===== src/rtl/frame_capture_sequencer_pkg.sv =====
`default_nettype none
// ============================================================================
// Module  : frame_capture_sequencer_pkg
// Purpose : Shared state encoding and default geometry for the frame capture
//           sequencer.
// Rev     : 1.0
// ============================================================================
package frame_capture_sequencer_pkg;

  localparam int c_frame_pixels_dflt = 76800;  // 320x240
  localparam int c_addr_w_dflt       = 17;
  localparam int c_data_w_dflt       = 12;     // RGB444

  localparam logic [1:0] c_st_idle    = 2'd0;
  localparam logic [1:0] c_st_wait_vs = 2'd1;
  localparam logic [1:0] c_st_capture = 2'd2;
  localparam logic [1:0] c_st_done    = 2'd3;

  typedef enum logic [1:0] {
    ST_IDLE    = c_st_idle,
    ST_WAIT_VS = c_st_wait_vs,
    ST_CAPTURE = c_st_capture,
    ST_DONE    = c_st_done
  } state_t;

endpackage
`default_nettype wire


===== src/rtl/frame_capture_sequencer_vsync_edge_detect.sv =====
`default_nettype none
// ============================================================================
// Module  : vsync_edge_detect
// Purpose : Rise/fall pulses of vsync_in against its registered history.
// Rev     : 1.0
// ============================================================================
module vsync_edge_detect (
  input  logic clk,
  input  logic reset,
  input  logic vsync_in,
  output logic rise,
  output logic fall
);

  logic r_prev;
  logic r_primed;

  // First cycle after reset only loads the history, so no edge is invented.
  always_ff @(posedge clk or posedge reset) begin
    if (reset) begin
      r_prev   <= 1'b0;
      r_primed <= 1'b0;
    end else begin
      r_prev   <= vsync_in;
      r_primed <= 1'b1;
    end
  end

  assign rise = r_primed &  vsync_in & ~r_prev;
  assign fall = r_primed & ~vsync_in &  r_prev;

endmodule
`default_nettype wire


===== src/rtl/frame_capture_sequencer.sv =====
`default_nettype none
// ============================================================================
// Module  : frame_capture_sequencer
// Purpose : Captures camera frames into a buffer RAM between vsync edges.
// Rev     : 1.0
// ============================================================================
module frame_capture_sequencer
  import frame_capture_sequencer_pkg::*;
#(
  parameter int FRAME_PIXELS = c_frame_pixels_dflt,
  parameter int ADDR_W       = c_addr_w_dflt,
  parameter int DATA_W       = c_data_w_dflt
) (
  input  logic              clk,
  input  logic              reset,
  input  logic              start_capture,
  input  logic              continuous,
  input  logic              vsync_in,
  input  logic              pix_valid,
  input  logic [DATA_W-1:0] pix_data,
  output logic              wea,
  output logic [ADDR_W-1:0] addra,
  output logic [DATA_W-1:0] dina,
  output logic              busy,
  output logic              frame_done,
  output logic [7:0]        frame_count,
  output logic              short_frame,
  output logic              overflow,
  output logic [1:0]        state_out
);

  localparam int CW = ADDR_W + 1;
  localparam logic [CW-1:0] c_frame_pixels = CW'(FRAME_PIXELS);

  state_t            r_state;
  state_t            w_state_next;
  logic [CW-1:0]     r_count;
  logic [CW-1:0]     w_count_exit;
  logic              r_wea;
  logic [ADDR_W-1:0] r_addra;
  logic [DATA_W-1:0] r_dina;
  logic [7:0]        r_frame_count;
  logic              r_short;
  logic              r_overflow;
  logic              w_vs_rise;
  logic              w_vs_fall;
  logic              w_start_ok;
  logic              w_pix_write;
  logic              w_pix_drop;
  logic              w_capture_end;

  vsync_edge_detect u_vsync_edge (
    .clk      (clk),
    .reset    (reset),
    .vsync_in (vsync_in),
    .rise     (w_vs_rise),
    .fall     (w_vs_fall)
  );

  always_ff @(posedge clk or posedge reset) begin
    if (reset) r_state <= ST_IDLE;
    else       r_state <= w_state_next;
  end

  always_comb begin
    w_state_next = r_state;
    w_start_ok   = 1'b0;
    w_pix_write  = 1'b0;
    w_pix_drop   = 1'b0;
    case (r_state)
      ST_IDLE: begin
        if (start_capture) begin
          w_start_ok   = 1'b1;
          w_state_next = ST_WAIT_VS;
        end
      end
      ST_WAIT_VS: begin
        if (w_vs_fall) w_state_next = ST_CAPTURE;
      end
      ST_CAPTURE: begin
        if (pix_valid) begin
          if (r_count < c_frame_pixels) w_pix_write = 1'b1;
          else                          w_pix_drop  = 1'b1;
        end
        if (w_vs_rise) w_state_next = ST_DONE;
      end
      ST_DONE: begin
        w_state_next = continuous ? ST_WAIT_VS : ST_IDLE;
      end
      default: w_state_next = ST_IDLE;
    endcase
  end

  // Pixel accepted in the exit cycle still counts toward the frame length.
  assign w_count_exit  = r_count + CW'(w_pix_write);
  assign w_capture_end = (r_state == ST_CAPTURE) && w_vs_rise;

  always_ff @(posedge clk or posedge reset) begin
    if (reset) begin
      r_count       <= '0;
      r_wea         <= 1'b0;
      r_addra       <= '0;
      r_dina        <= '0;
      r_frame_count <= '0;
      r_short       <= 1'b0;
      r_overflow    <= 1'b0;
    end else begin
      r_wea <= w_pix_write;
      if (w_pix_write) begin
        r_addra <= r_count[ADDR_W-1:0];
        r_dina  <= pix_data;
      end
      if (r_state != ST_CAPTURE) r_count <= '0;
      else                       r_count <= w_count_exit;
      if (w_start_ok) begin
        r_short    <= 1'b0;
        r_overflow <= 1'b0;
      end else begin
        if (w_pix_drop) r_overflow <= 1'b1;
        if (w_capture_end && (w_count_exit < c_frame_pixels)) r_short <= 1'b1;
      end
      if (w_capture_end) r_frame_count <= r_frame_count + 8'd1;
    end
  end

  assign wea         = r_wea;
  assign addra       = r_addra;
  assign dina        = r_dina;
  assign busy        = (r_state != ST_IDLE);
  assign frame_done  = (r_state == ST_DONE);
  assign frame_count = r_frame_count;
  assign short_frame = r_short;
  assign overflow    = r_overflow;
  assign state_out   = r_state;

endmodule
`default_nettype wire


===== config.mk =====
export PLATFORM = ihp-sg13g2
export DESIGN_NAME = frame_capture_sequencer
export DESIGN_NICKNAME = d
export VERILOG_FILES = /design/src/rtl/frame_capture_sequencer_pkg.sv /design/src/rtl/frame_capture_sequencer_vsync_edge_detect.sv /design/src/rtl/frame_capture_sequencer.sv
export SDC_FILE = /design/constraint.sdc
export NUM_CORES = 1
export LEC_CHECK = 0
export ABC_CLOCK_PERIOD_IN_PS = 1400
export BUFFER_PORTS_ARGS = -buffer_cell sg13g2_buf_4
export CAP_MARGIN = 10
export CORE_UTILIZATION = 45
export CTS_BUF_LIST = sg13g2_buf_8 sg13g2_buf_16
export CTS_CLUSTER_SIZE = 6
export DETAILED_ROUTE_END_ITERATION = 12
export GPL_TIMING_DRIVEN = 0
export PLACE_DENSITY = 0.81
export SYNTH_ARGS = -nofsm -noshare
export SYNTH_HDL_FRONTEND = slang
export SYNTH_SLANG_ARGS = --single-unit

===== constraint.sdc =====
create_clock -name clk -period 1.4 [get_ports clk]
set_input_delay 0.14 -clock clk [delete_from_list [all_inputs] [get_ports clk]]
set_output_delay 0.14 -clock clk [all_outputs]
set_load 0.005 [all_outputs]

**Word level (Yosys, flattened, before mapping)**

Cells that the tools add are included.

- Input bits: 18
- Word-level logic and storage cells: 52
- Register bits: 62

- Eq/ne operators: 7
- $add $sub $neg: 2
- Bitwise logic cells: 6
- Muxes and demuxes: 18
- Magnitude comparators: 2
- Reduce and logical (&&, ||, !) cells: 7

Operators with widths:

| operator | number |
|---|---|
| 18-bit by 17-bit less-than comparator with 1-bit output (second input constant) | 2 |
| 18-bit by 1-bit adder with 18-bit output | 1 |
| 18-bit 2-to-1 mux | 1 |
| 1-bit 2-to-1 mux | 13 |
| 8-bit by 1-bit adder with 8-bit output (second input constant) | 1 |
| 2-bit one-hot mux with 4 select lines | 1 |
| 2-bit 2-to-1 mux | 3 |
| 2-bit inequality test (second input constant) | 3 |
| 2-bit nonzero test | 3 |
| 1-bit bitwise AND | 4 |
| 2-bit == test (second input constant) | 2 |
| 3-bit AND reduction | 1 |
| 2-bit by 1-bit == test with 1-bit output (second input constant) | 1 |
| 1-bit logical AND | 2 |
| 2-bit zero test | 1 |
| 2-bit by 1-bit inequality test with 1-bit output (second input constant) | 1 |
| 1-bit inverter | 2 |

**Logic depth before layout (Yosys ltp)**

Gate-level depths: netlist of the first run.

- Word-level depth: 9
- Gate-level depth with buffers: 7
- Mapped depth without buffers: 5

**Cells and area by module**

Synthesis of the first run repeated with hierarchy kept, for this count alone.

- Cell total of the unflattened synthesis: 225
- Area, all modules: 4993.2 um^2

By module, submodules not included:

| module | sequential area each (um^2) | area each (um^2) | cells an instance | times used |
|---|---|---|---|---|
| frame_capture_sequencer | 2939.3 | 4837.2 | 217 | 1 |
| vsync_edge_detect | 98.0 | 156.0 | 8 | 1 |

**Least setup slack after synthesis of the first run**

Ideal clock, no wire load.

- Path kind: register to register
- Start point: register r_count[2]
- End point: register r_count[15]
- Cell stages (with the launch flop): 6
- Required time: 1.282 ns
- Period minus slack after synthesis: 1.255 ns
- Data arrival time: 1.137 ns
- Setup slack: 0.145 ns
- Cell sequence: dfrbpq_1 -> nand4_1 -> nor4_2 -> and4_1 -> nand3_1 -> mux2_1

- Longest elaborated chain between the ends: 6

RTL lines:

| element | RTL line | RTL |
|---|---|---|
| start: declaration | frame_capture_sequencer.sv:37 | `logic [CW-1:0] r_count;` |
| start signal: assignment | frame_capture_sequencer.sv:114 | `else r_count <= w_count_exit;` |
| 18-bit by 17-bit less-than comparator with 1-bit output | frame_capture_sequencer.sv:82 | `if (r_count < c_frame_pixels) w_pix_write = 1'b1;` |
| 1-bit 2-to-1 mux | frame_capture_sequencer.sv:82 |  |
| 1-bit 2-to-1 mux | frame_capture_sequencer.sv:81 | `if (pix_valid) begin` |
| 1-bit 2-to-1 mux | frame_capture_sequencer.sv:70 | `case (r_state)` |
| 18-bit by 1-bit adder with 18-bit output (*) | frame_capture_sequencer.sv:95 | `assign w_count_exit = r_count + CW'(w_pix_write);` |
| 18-bit 2-to-1 mux (*) | frame_capture_sequencer.sv:113 | `if (r_state != ST_CAPTURE) r_count <= '0;` |

Mark *: on every way between the ends. The rest lies on a longest branch, timed or not.
A chain may end at the register's enable or synchronous reset.

**Worst setup path in the final report of the first run**

- Start point: register r_count[2]
- End point: register r_count[13]

Same word-level chain as after synthesis.

==> impl_metrics.py, run 1 <==
metrics = {
    "sta": {
        "max_clock_freq_mhz": 712,
        "setup_ws_ns": -0.00463,
        "maxSlewViolCount": 0,
        "fin_worst_skew_ns": 0.00468,
        "fin_crit_sh": 1.00,
        "slew_headroom": 0.907,
        "setup_violations": 1,
        "period_needed_ns": 1.40,
        "finalSetupTns_ns": -0.00463,
        "worstMarginPinSlew_ns": 0.233,
        "rsz0062_at_grt": "yes",
        "drv_fanout": 1,
        "hold_viol": 0,
        "holdWs_ns": 0.0423,
    },
    "cells_and_area": {
        "antenna_cells": 0,
        "nNetsFinal": 358,
        "final_cell_mix": "buf_4 (66), dfrbpq_1 (54), buf_1 (33)",
        "final_area_sq_mm": 0.00688,
        "final_util": 0.653,
        "layout_commonest_cell": "buf_4",
        "layout-drive-gt1-share": 0.303,
        "syn_to_final_growth_pct": 41.6,
    },
    "placement": {
        "globalplace.congestion": 0.504,
        "portBuffers": 61,
        "place_hpwl_mm": 6.73,
        "placed_cell_area_sq_mm": 0.00588,
        "dp_slack_ns": -0.564,
    },
    "logic_synthesis": {
        "syn_nets": 241,
        "synth_cell_types": 27,
        "ys_seq_area_frac": 0.625,
        "ys_seq_elements": 62,
        "yosysWarnings": 1,
        "syn_inst": 223,
        "syn_area_per_cell_sq_um": 21.8,
        "syn-cell-area_sq_mm": 0.00486,
    },
    "grt": {
        "grt_max_degree": 17,
        "grt_pass1_wl_mm": 14.2,
        "grt_overflow": 0,
        "grt_use_total": 0.0682,
        "first_global_vias": 2073,
        "antenna_found_initial": 0,
    },
    "outcome": {
        "status": "finished, violations left",
        "failed_checks": "fanout limit, setup timing",
    },
    "power_and_ir_drop": {
        "power.density_mw_per_mm2": 831,
        "total_leakage_power_uw": 0.291,
        "intPower_uw": 4820,
        "p_comb_frac": 0.100,
        "p_sw_uw": 889,
        "power_frac_seq": 0.494,
        "clkPwrFrac": 0.406,
        "swShare": 0.156,
        "irDropWorstVdd_v": 0.00603,
    },
    "route": {
        "finalWirelength_mm": 9.22,
        "final_antenna_net_count": 0,
        "drc_errors": 0,
        "dr.pass1.iters": 4,
        "drt_iter0_markers": 150,
        "vias": 2018,
        "avgRoutedWirePerCell_microns": 27.1,
        "via_per_inst": 5.94,
    },
    "run": {
        "maxCapViolCount": 0,
    },
    "critical_path": {
        "worstSetupPathType": "reg -> reg",
        "path_cells": "nand4_1 -> nor4_2 -> buf_4 -> buf_1 -> and4_1 -> a21oi_1 -> nor3_2",
        "max_stage_delay_ns": 0.23,
        "cp_top_family": "simple AND/OR/NAND/NOR gates",
        "start_kind": "flip-flop",
        "worst-endpoint-required_ns": 1.56,
        "worst-path-buf-inv": 2,
        "critPathMaxFanout": 6,
        "crit_arrival_ns": 1.56,
        "endpoint_kind": "flip-flop",
        "cpMaxStageDelayCell": "nor4_2",
    },
    "die": {
        "die_w_microns": 139,
        "start_util": 0.461,
        "coreArea_sq_mm": 0.0105,
        "die_area_sq_mm": 0.0193,
        "rows": 27,
        "tapCellCount": 0,
        "die_h_microns": 139,
        "io_pins": 62,
    },
    "clock_tree": {
        "htree_levels": 4,
        "clk_latency_ns": 0.29,
        "cts_sinks": 62,
        "cts_tree": "built",
        "cts_root_buf": "buf_8",
        "cts_buffers": 17,
        "cts_buffer_depth": 2,
        "clk_pin_slew_ns": 0.03,
    },
    "min_path": {
        "min-delay-path-class": "in -> reg",
    },
}
-- synthesized netlist by cell type --
cell | n | area, sq um
nand4_1 | 7 | 76.2
and3_1 | 4 | 50.8
nand3b_1 | 1 | 12.7
buf_2 | 1 | 9.07
and4_1 | 4 | 58.1
or2_1 | 5 | 45.4
a21oi_1 | 3 | 27.2
xnor2_1 | 7 | 102
buf_1 | 6 | 43.5
xor2_1 | 13 | 189
a21o_1 | 2 | 25.4
nand2_1 | 12 | 87.1
nor2_1 | 19 | 138
nor3_1 | 1 | 9.07
tiehi | 1 | 7.26
nor4_1 | 1 | 10.9
nand3_1 | 12 | 109
o21ai_1 | 10 | 90.7
nor4_2 | 2 | 43.5
buf_4 | 1 | 14.5
and2_1 | 7 | 63.5
inv_1 | 9 | 49.0
nand2b_1 | 1 | 9.07
mux2_1 | 28 | 508
a221oi_1 | 1 | 14.5
dfrbpq_1 | 62 | 3040
nor2b_1 | 3 | 27.2
-- power by group through the flow --
stage               logic, uW  clock network, uW  registers, uW
CTS                       588               2360           2830
global route              618               2440           2850
detailed placement        569                  0           2840
global placement          538                  0           2840
finish                    573               2320           2820
floorplan                 178                  0           2830
-- kinds of logic (layout without fill, tap and decap cells) --
kind of cell | after synthesis | after routing | synth area share
AO/OA/AOI/OAI | 16 | 16 | 0.0325
XOR/XNOR | 20 | 20 | 0.0598
buffers and inverters | 17 | 134 | 0.0239
flip-flops | 62 | 62 | 0.625
multiplexers | 28 | 28 | 0.105
other | 1 | 1 | 0.00149
AND/OR/NAND/NOR | 79 | 79 | 0.152
-- state kept, by name, summed over array words and instances (netlist names) --
register / cells
state_out: 2
u_vsync_edge.r_prev: 1
u_vsync_edge.r_primed: 1
wea: 1
frame_count: 8
dina: 12
short_frame: 1
r_count: 18
overflow: 1
addra: 17
-- through the flow --
step           std cells  total power (uW)
3_3_place_gp         284              3380
3_5_place_dp         303              3410
4_1_cts              328              5770
6_report             340              5710
5_1_grt              340              5900
2_1_floorplan        223              3010
-- path summary, 6_finish.rpt --
| kind | from | endpoint | slack, ns | depth (start not counted) |
|---|---|---|---|---|
| min reg2reg | frame_count[7] | frame_count[7] | 0.28 | 1 |
| min in group asynchronous | reset | dina[9] | 0.19 | 3 |
| max in group asynchronous | reset | r_count[7] | 0.73 | 5 |
| max reg2reg | r_count[2] | r_count[13] | -0.005 | 7 |
| min | pix_data[1] | dina[1] | 0.04 | 2 |
| max | r_count[2] | r_count[13] | -0.005 | 7 |
-- per-layer routing --
layer	global-route usage	part of all wire	routed length, microns
Metal2	0.176	0.53	4870
Metal3	0.105	0.43	3970
Metal4	0.000968	0.041	377
Metal5	0	0	0
-- final cells by class --
type,count,area [sq um]
clock inverters,2,10.9
tie cells,1,7.26
fillers,488,3650
clock buffers,17,749
inverters,9,50.8
repair buffers,98,1230
flip-flops and latches,62,3050
plain buffers,8,67.1
multi-input cells,143,1710
-- timing repair --
item	CTS	global route
hold endpoints to repair	1	0
gates resized for setup	12	16
setup buffers	5	12
hold buffers	1	0
pin swaps	4	7
gates cloned	0	0
endpoints found under the setup margin	39	28
No activity file was read; power rests on OpenSTA's default activity.
==> run 2: changes to the inputs <==
SYNTH_HIERARCHICAL = 1   (was unset)
==> run 2 against run 1 <==
  * The run still ends with fanout limit, setup timing unresolved
  * Non-clock buffer count grew 17
  * Worst setup slack lost 0.041 ns
  * Flip-flop and latch count is the same
  * Sequential share of layout area shrank 2.6 points
  * Wire length grew 4.9%
  * Global-route usage is essentially flat
  * Fmax shrank 2.8%
  * Clock skew shrank 0.0011 ns
  * Critical path type unchanged
  * Largest power group unchanged
  * Highest routed layer is now Metal5
==> impl_metrics.py, run 2 <==
metrics = {
    "sta": {
        "max_clock_freq_mhz": 692,
        "setup_ws_ns": -0.0456,
        "setup_violations": 32,
        "maxSlewViolCount": 0,
        "rsz0062_at_grt": "yes",
        "worstMarginPinSlew_ns": 0.344,
        "fin_crit_sh": 1.03,
        "period_needed_ns": 1.45,
        "fin_worst_skew_ns": 0.00359,
        "drv_fanout": 1,
        "slew_headroom": 0.863,
        "hold_viol": 0,
        "finalSetupTns_ns": -0.802,
    },
    "outcome": {
        "failed_checks": "fanout limit, setup timing",
        "status": "finished, violations left",
    },
    "critical_path": {
        "crit_arrival_ns": 1.62,
        "critPathMaxFanout": 5,
        "worst-endpoint-required_ns": 1.57,
        "cpMaxStageDelayCell": "dfrbpq_2",
        "endpoint_kind": "flip-flop",
        "worst-path-buf-inv": 8,
        "worstSetupPathType": "reg -> reg",
        "path_cells": "buf_8 -> o21ai_1 -> buf_1 -> buf_1 -> buf_1 -> buf_1 -> buf_1 -> buf_1 -> buf_1 -> and2_1 -> nand3_1 -> o21ai_1 -> or2_1",
        "timing.rr.end": "short_frame",
        "cpMostUsedCell": "buf_1",
        "reg2reg_depth": 13,
        "reg2reg_from": "r_count[14]",
        "cp_top_family": "buffers and inverters",
        "ff2ff_setup_slack_ns": -0.05,
        "max_stage_delay_ns": 0.18,
        "start_kind": "flip-flop",
        "path_depth": 13,
    },
    "cells_and_area": {
        "syn_to_final_growth_pct": 46.0,
        "nNetsFinal": 375,
        "antenna_cells": 0,
        "finalNonFillerCells": 357,
        "final_cell_mix": "buf_4 (63), dfrbpq_1 (59), buf_1 (41)",
        "regMostFlops": "r_count",
        "layout-drive-gt1-share": 0.319,
        "largest_reg_flops": 18,
        "layout_commonest_cell": "buf_4",
    },
    "route": {
        "final_antenna_net_count": 0,
        "via_per_inst": 6.02,
        "wl_metal3_mm": 4.15,
        "wl_metal2_mm": 5.08,
        "dr.pass1.iters": 4,
        "vias": 2149,
        "finalWirelength_mm": 9.68,
        "drc_errors": 0,
        "dr_wl_metal4_microns": 422,
        "drt_iter0_markers": 194,
        "avgRoutedWirePerCell_microns": 27.1,
    },
    "power_and_ir_drop": {
        "intPower_uw": 4730,
        "p_comb_frac": 0.090,
        "power_frac_seq": 0.492,
        "clkPwrFrac": 0.418,
        "p_sw_uw": 846,
        "irDropWorstVdd_v": 0.00634,
        "total_leakage_power_uw": 0.286,
        "swShare": 0.152,
        "power.density_mw_per_mm2": 765,
    },
    "grt": {
        "antenna_found_initial": 0,
        "grt_pass1_wl_mm": 14.9,
        "grt_use_total": 0.0682,
        "grt_overflow": 0,
        "first_global_vias": 2264,
        "grt_max_degree": 17,
    },
    "clock_tree": {
        "cts_root_buf": "buf_8",
        "htree_levels": 4,
        "cts_sinks": 62,
        "cts_buffers": 17,
        "cts_tree": "built",
        "clk_latency_ns": 0.29,
        "cts_buffer_depth": 2,
        "clk_pin_slew_ns": 0.03,
    },
    "logic_synthesis": {
        "synthTopCellsByCount": "dfrbpq_1 (62), mux2_1 (30), xnor2_1 (17)",
        "yosysWarnings": 4,
        "syn_inst": 225,
        "synth_comb_area_leader": "simple AND/OR/NAND/NOR gates",
        "yosysTopAreaCell": "dfrbpq_1",
        "synth_cell_types": 33,
        "syn-cell-area_sq_mm": 0.00499,
        "syn_area_per_cell_sq_um": 22.2,
        "post-synth-top-area-fraction": 0.608,
        "synth_compound_area_frac": 0.0349,
        "synth-xor-area-share": 0.0523,
        "ys_seq_elements": 62,
        "ys_seq_area_frac": 0.608,
        "synthSimpleGateAreaFrac": 0.141,
        "syn_nets": 243,
        "yosysMostFrequentCell": "dfrbpq_1",
        "ys.flop_type": "dfrbpq_1",
        "synth_mux_area_frac": 0.117,
        "yosys-top-cells-area": "dfrbpq_1 (61%), mux2_1 (11%), xnor2_1 (4.9%)",
    },
    "die": {
        "rows": 27,
        "coreArea_sq_mm": 0.0107,
        "die_h_microns": 140,
        "io_pins": 62,
        "die_w_microns": 140,
        "tapCellCount": 0,
        "start_util": 0.468,
        "die_area_sq_mm": 0.0197,
    },
    "placement": {
        "dp_slack_ns": -0.579,
        "place_hpwl_mm": 6.49,
        "globalplace.congestion": 0.499,
        "dp_cells": 304,
        "portBuffers": 61,
    },
    "min_path": {
        "hold_end": "dina[5]",
        "min-delay-path-class": "in -> reg",
        "min_path_cells": 2,
        "min_from": "pix_data[5]",
    },
    "run": {
        "maxCapViolCount": 0,
    },
}
-- run 2: worst max path at each step --
stage | endpoint | slack [ns] | from
5_1_grt | short_frame | -0.15 | r_count[14]
4_1_cts | addra[12] | 0.003 | r_count[14]
3_3_place_gp | addra[5] | -0.13 | state_out[1]
3_5_place_dp | addra[4] | -0.58 | state_out[1]
2_1_floorplan | addra[4] | 0.07 | state_out[1]
6_report | short_frame | -0.05 | r_count[14]
-- run 2: cell families after synthesis --
| group | Yosys count |
|---|---|
| simple gates | 72 |
| flops | 62 |
| mux | 31 |
| buf+inv | 23 |
| compound gates | 18 |
| xor+xnor | 18 |
| other cells | 1 |
-- run 2: layout make-up --
class                   instances  area (sq um)
inverters                      13          78.0
fillers                       449          3390
clock inverters                 2          10.9
clock buffers                  17           749
tie cells                       1          7.26
plain buffers                  10           158
multi-input cells             139          1770
repair buffers                113          1470
flip-flops and latches         62          3040
-- run 2: what timing repair did --
action | 4_1_cts | 5_1_grt
endpoints found under the hold margin | 1 | 0
endpoints found under the setup margin | 50 | 36
gates resized for setup | 20 | 19
setup buffers | 17 | 19
hold buffers | 1 | 0
pin swaps | 6 | 15
-- run 2: power by group through the flow --
stage          sequential (uW)  clock, uW  combinational [uW]
2_1_floorplan             2750          0                 169
3_3_place_gp              2760          0                 469
3_5_place_dp              2760          0                 490
4_1_cts                   2740       2350                 507
5_1_grt                   2750       2430                 547
6_report                  2740       2330                 503
-- run 2: through the flow --
stage | power, uW | hold WS, ns | cell area [sq um] | util
floorplan | 2920 | 0.172 | 5000 | -
global placement | 3230 | 0.242 | 5880 | 0.551
detailed placement | 3250 | 0.244 | 6010 | 0.563
CTS | 5610 | 0.0256 | 6980 | 0.654
global route | 5740 | 0.0222 | 7290 | 0.683
finish | 5580 | 0.0423 | 7290 | 0.683
-- run 2: layer usage --
metal	track usage	up-vias	part of all wire
Metal5	0	-	0.0024
Metal4	0.00142	3	0.044
Metal3	0.106	59	0.43
Metal2	0.174	992	0.52
Metal1	-	1095	-
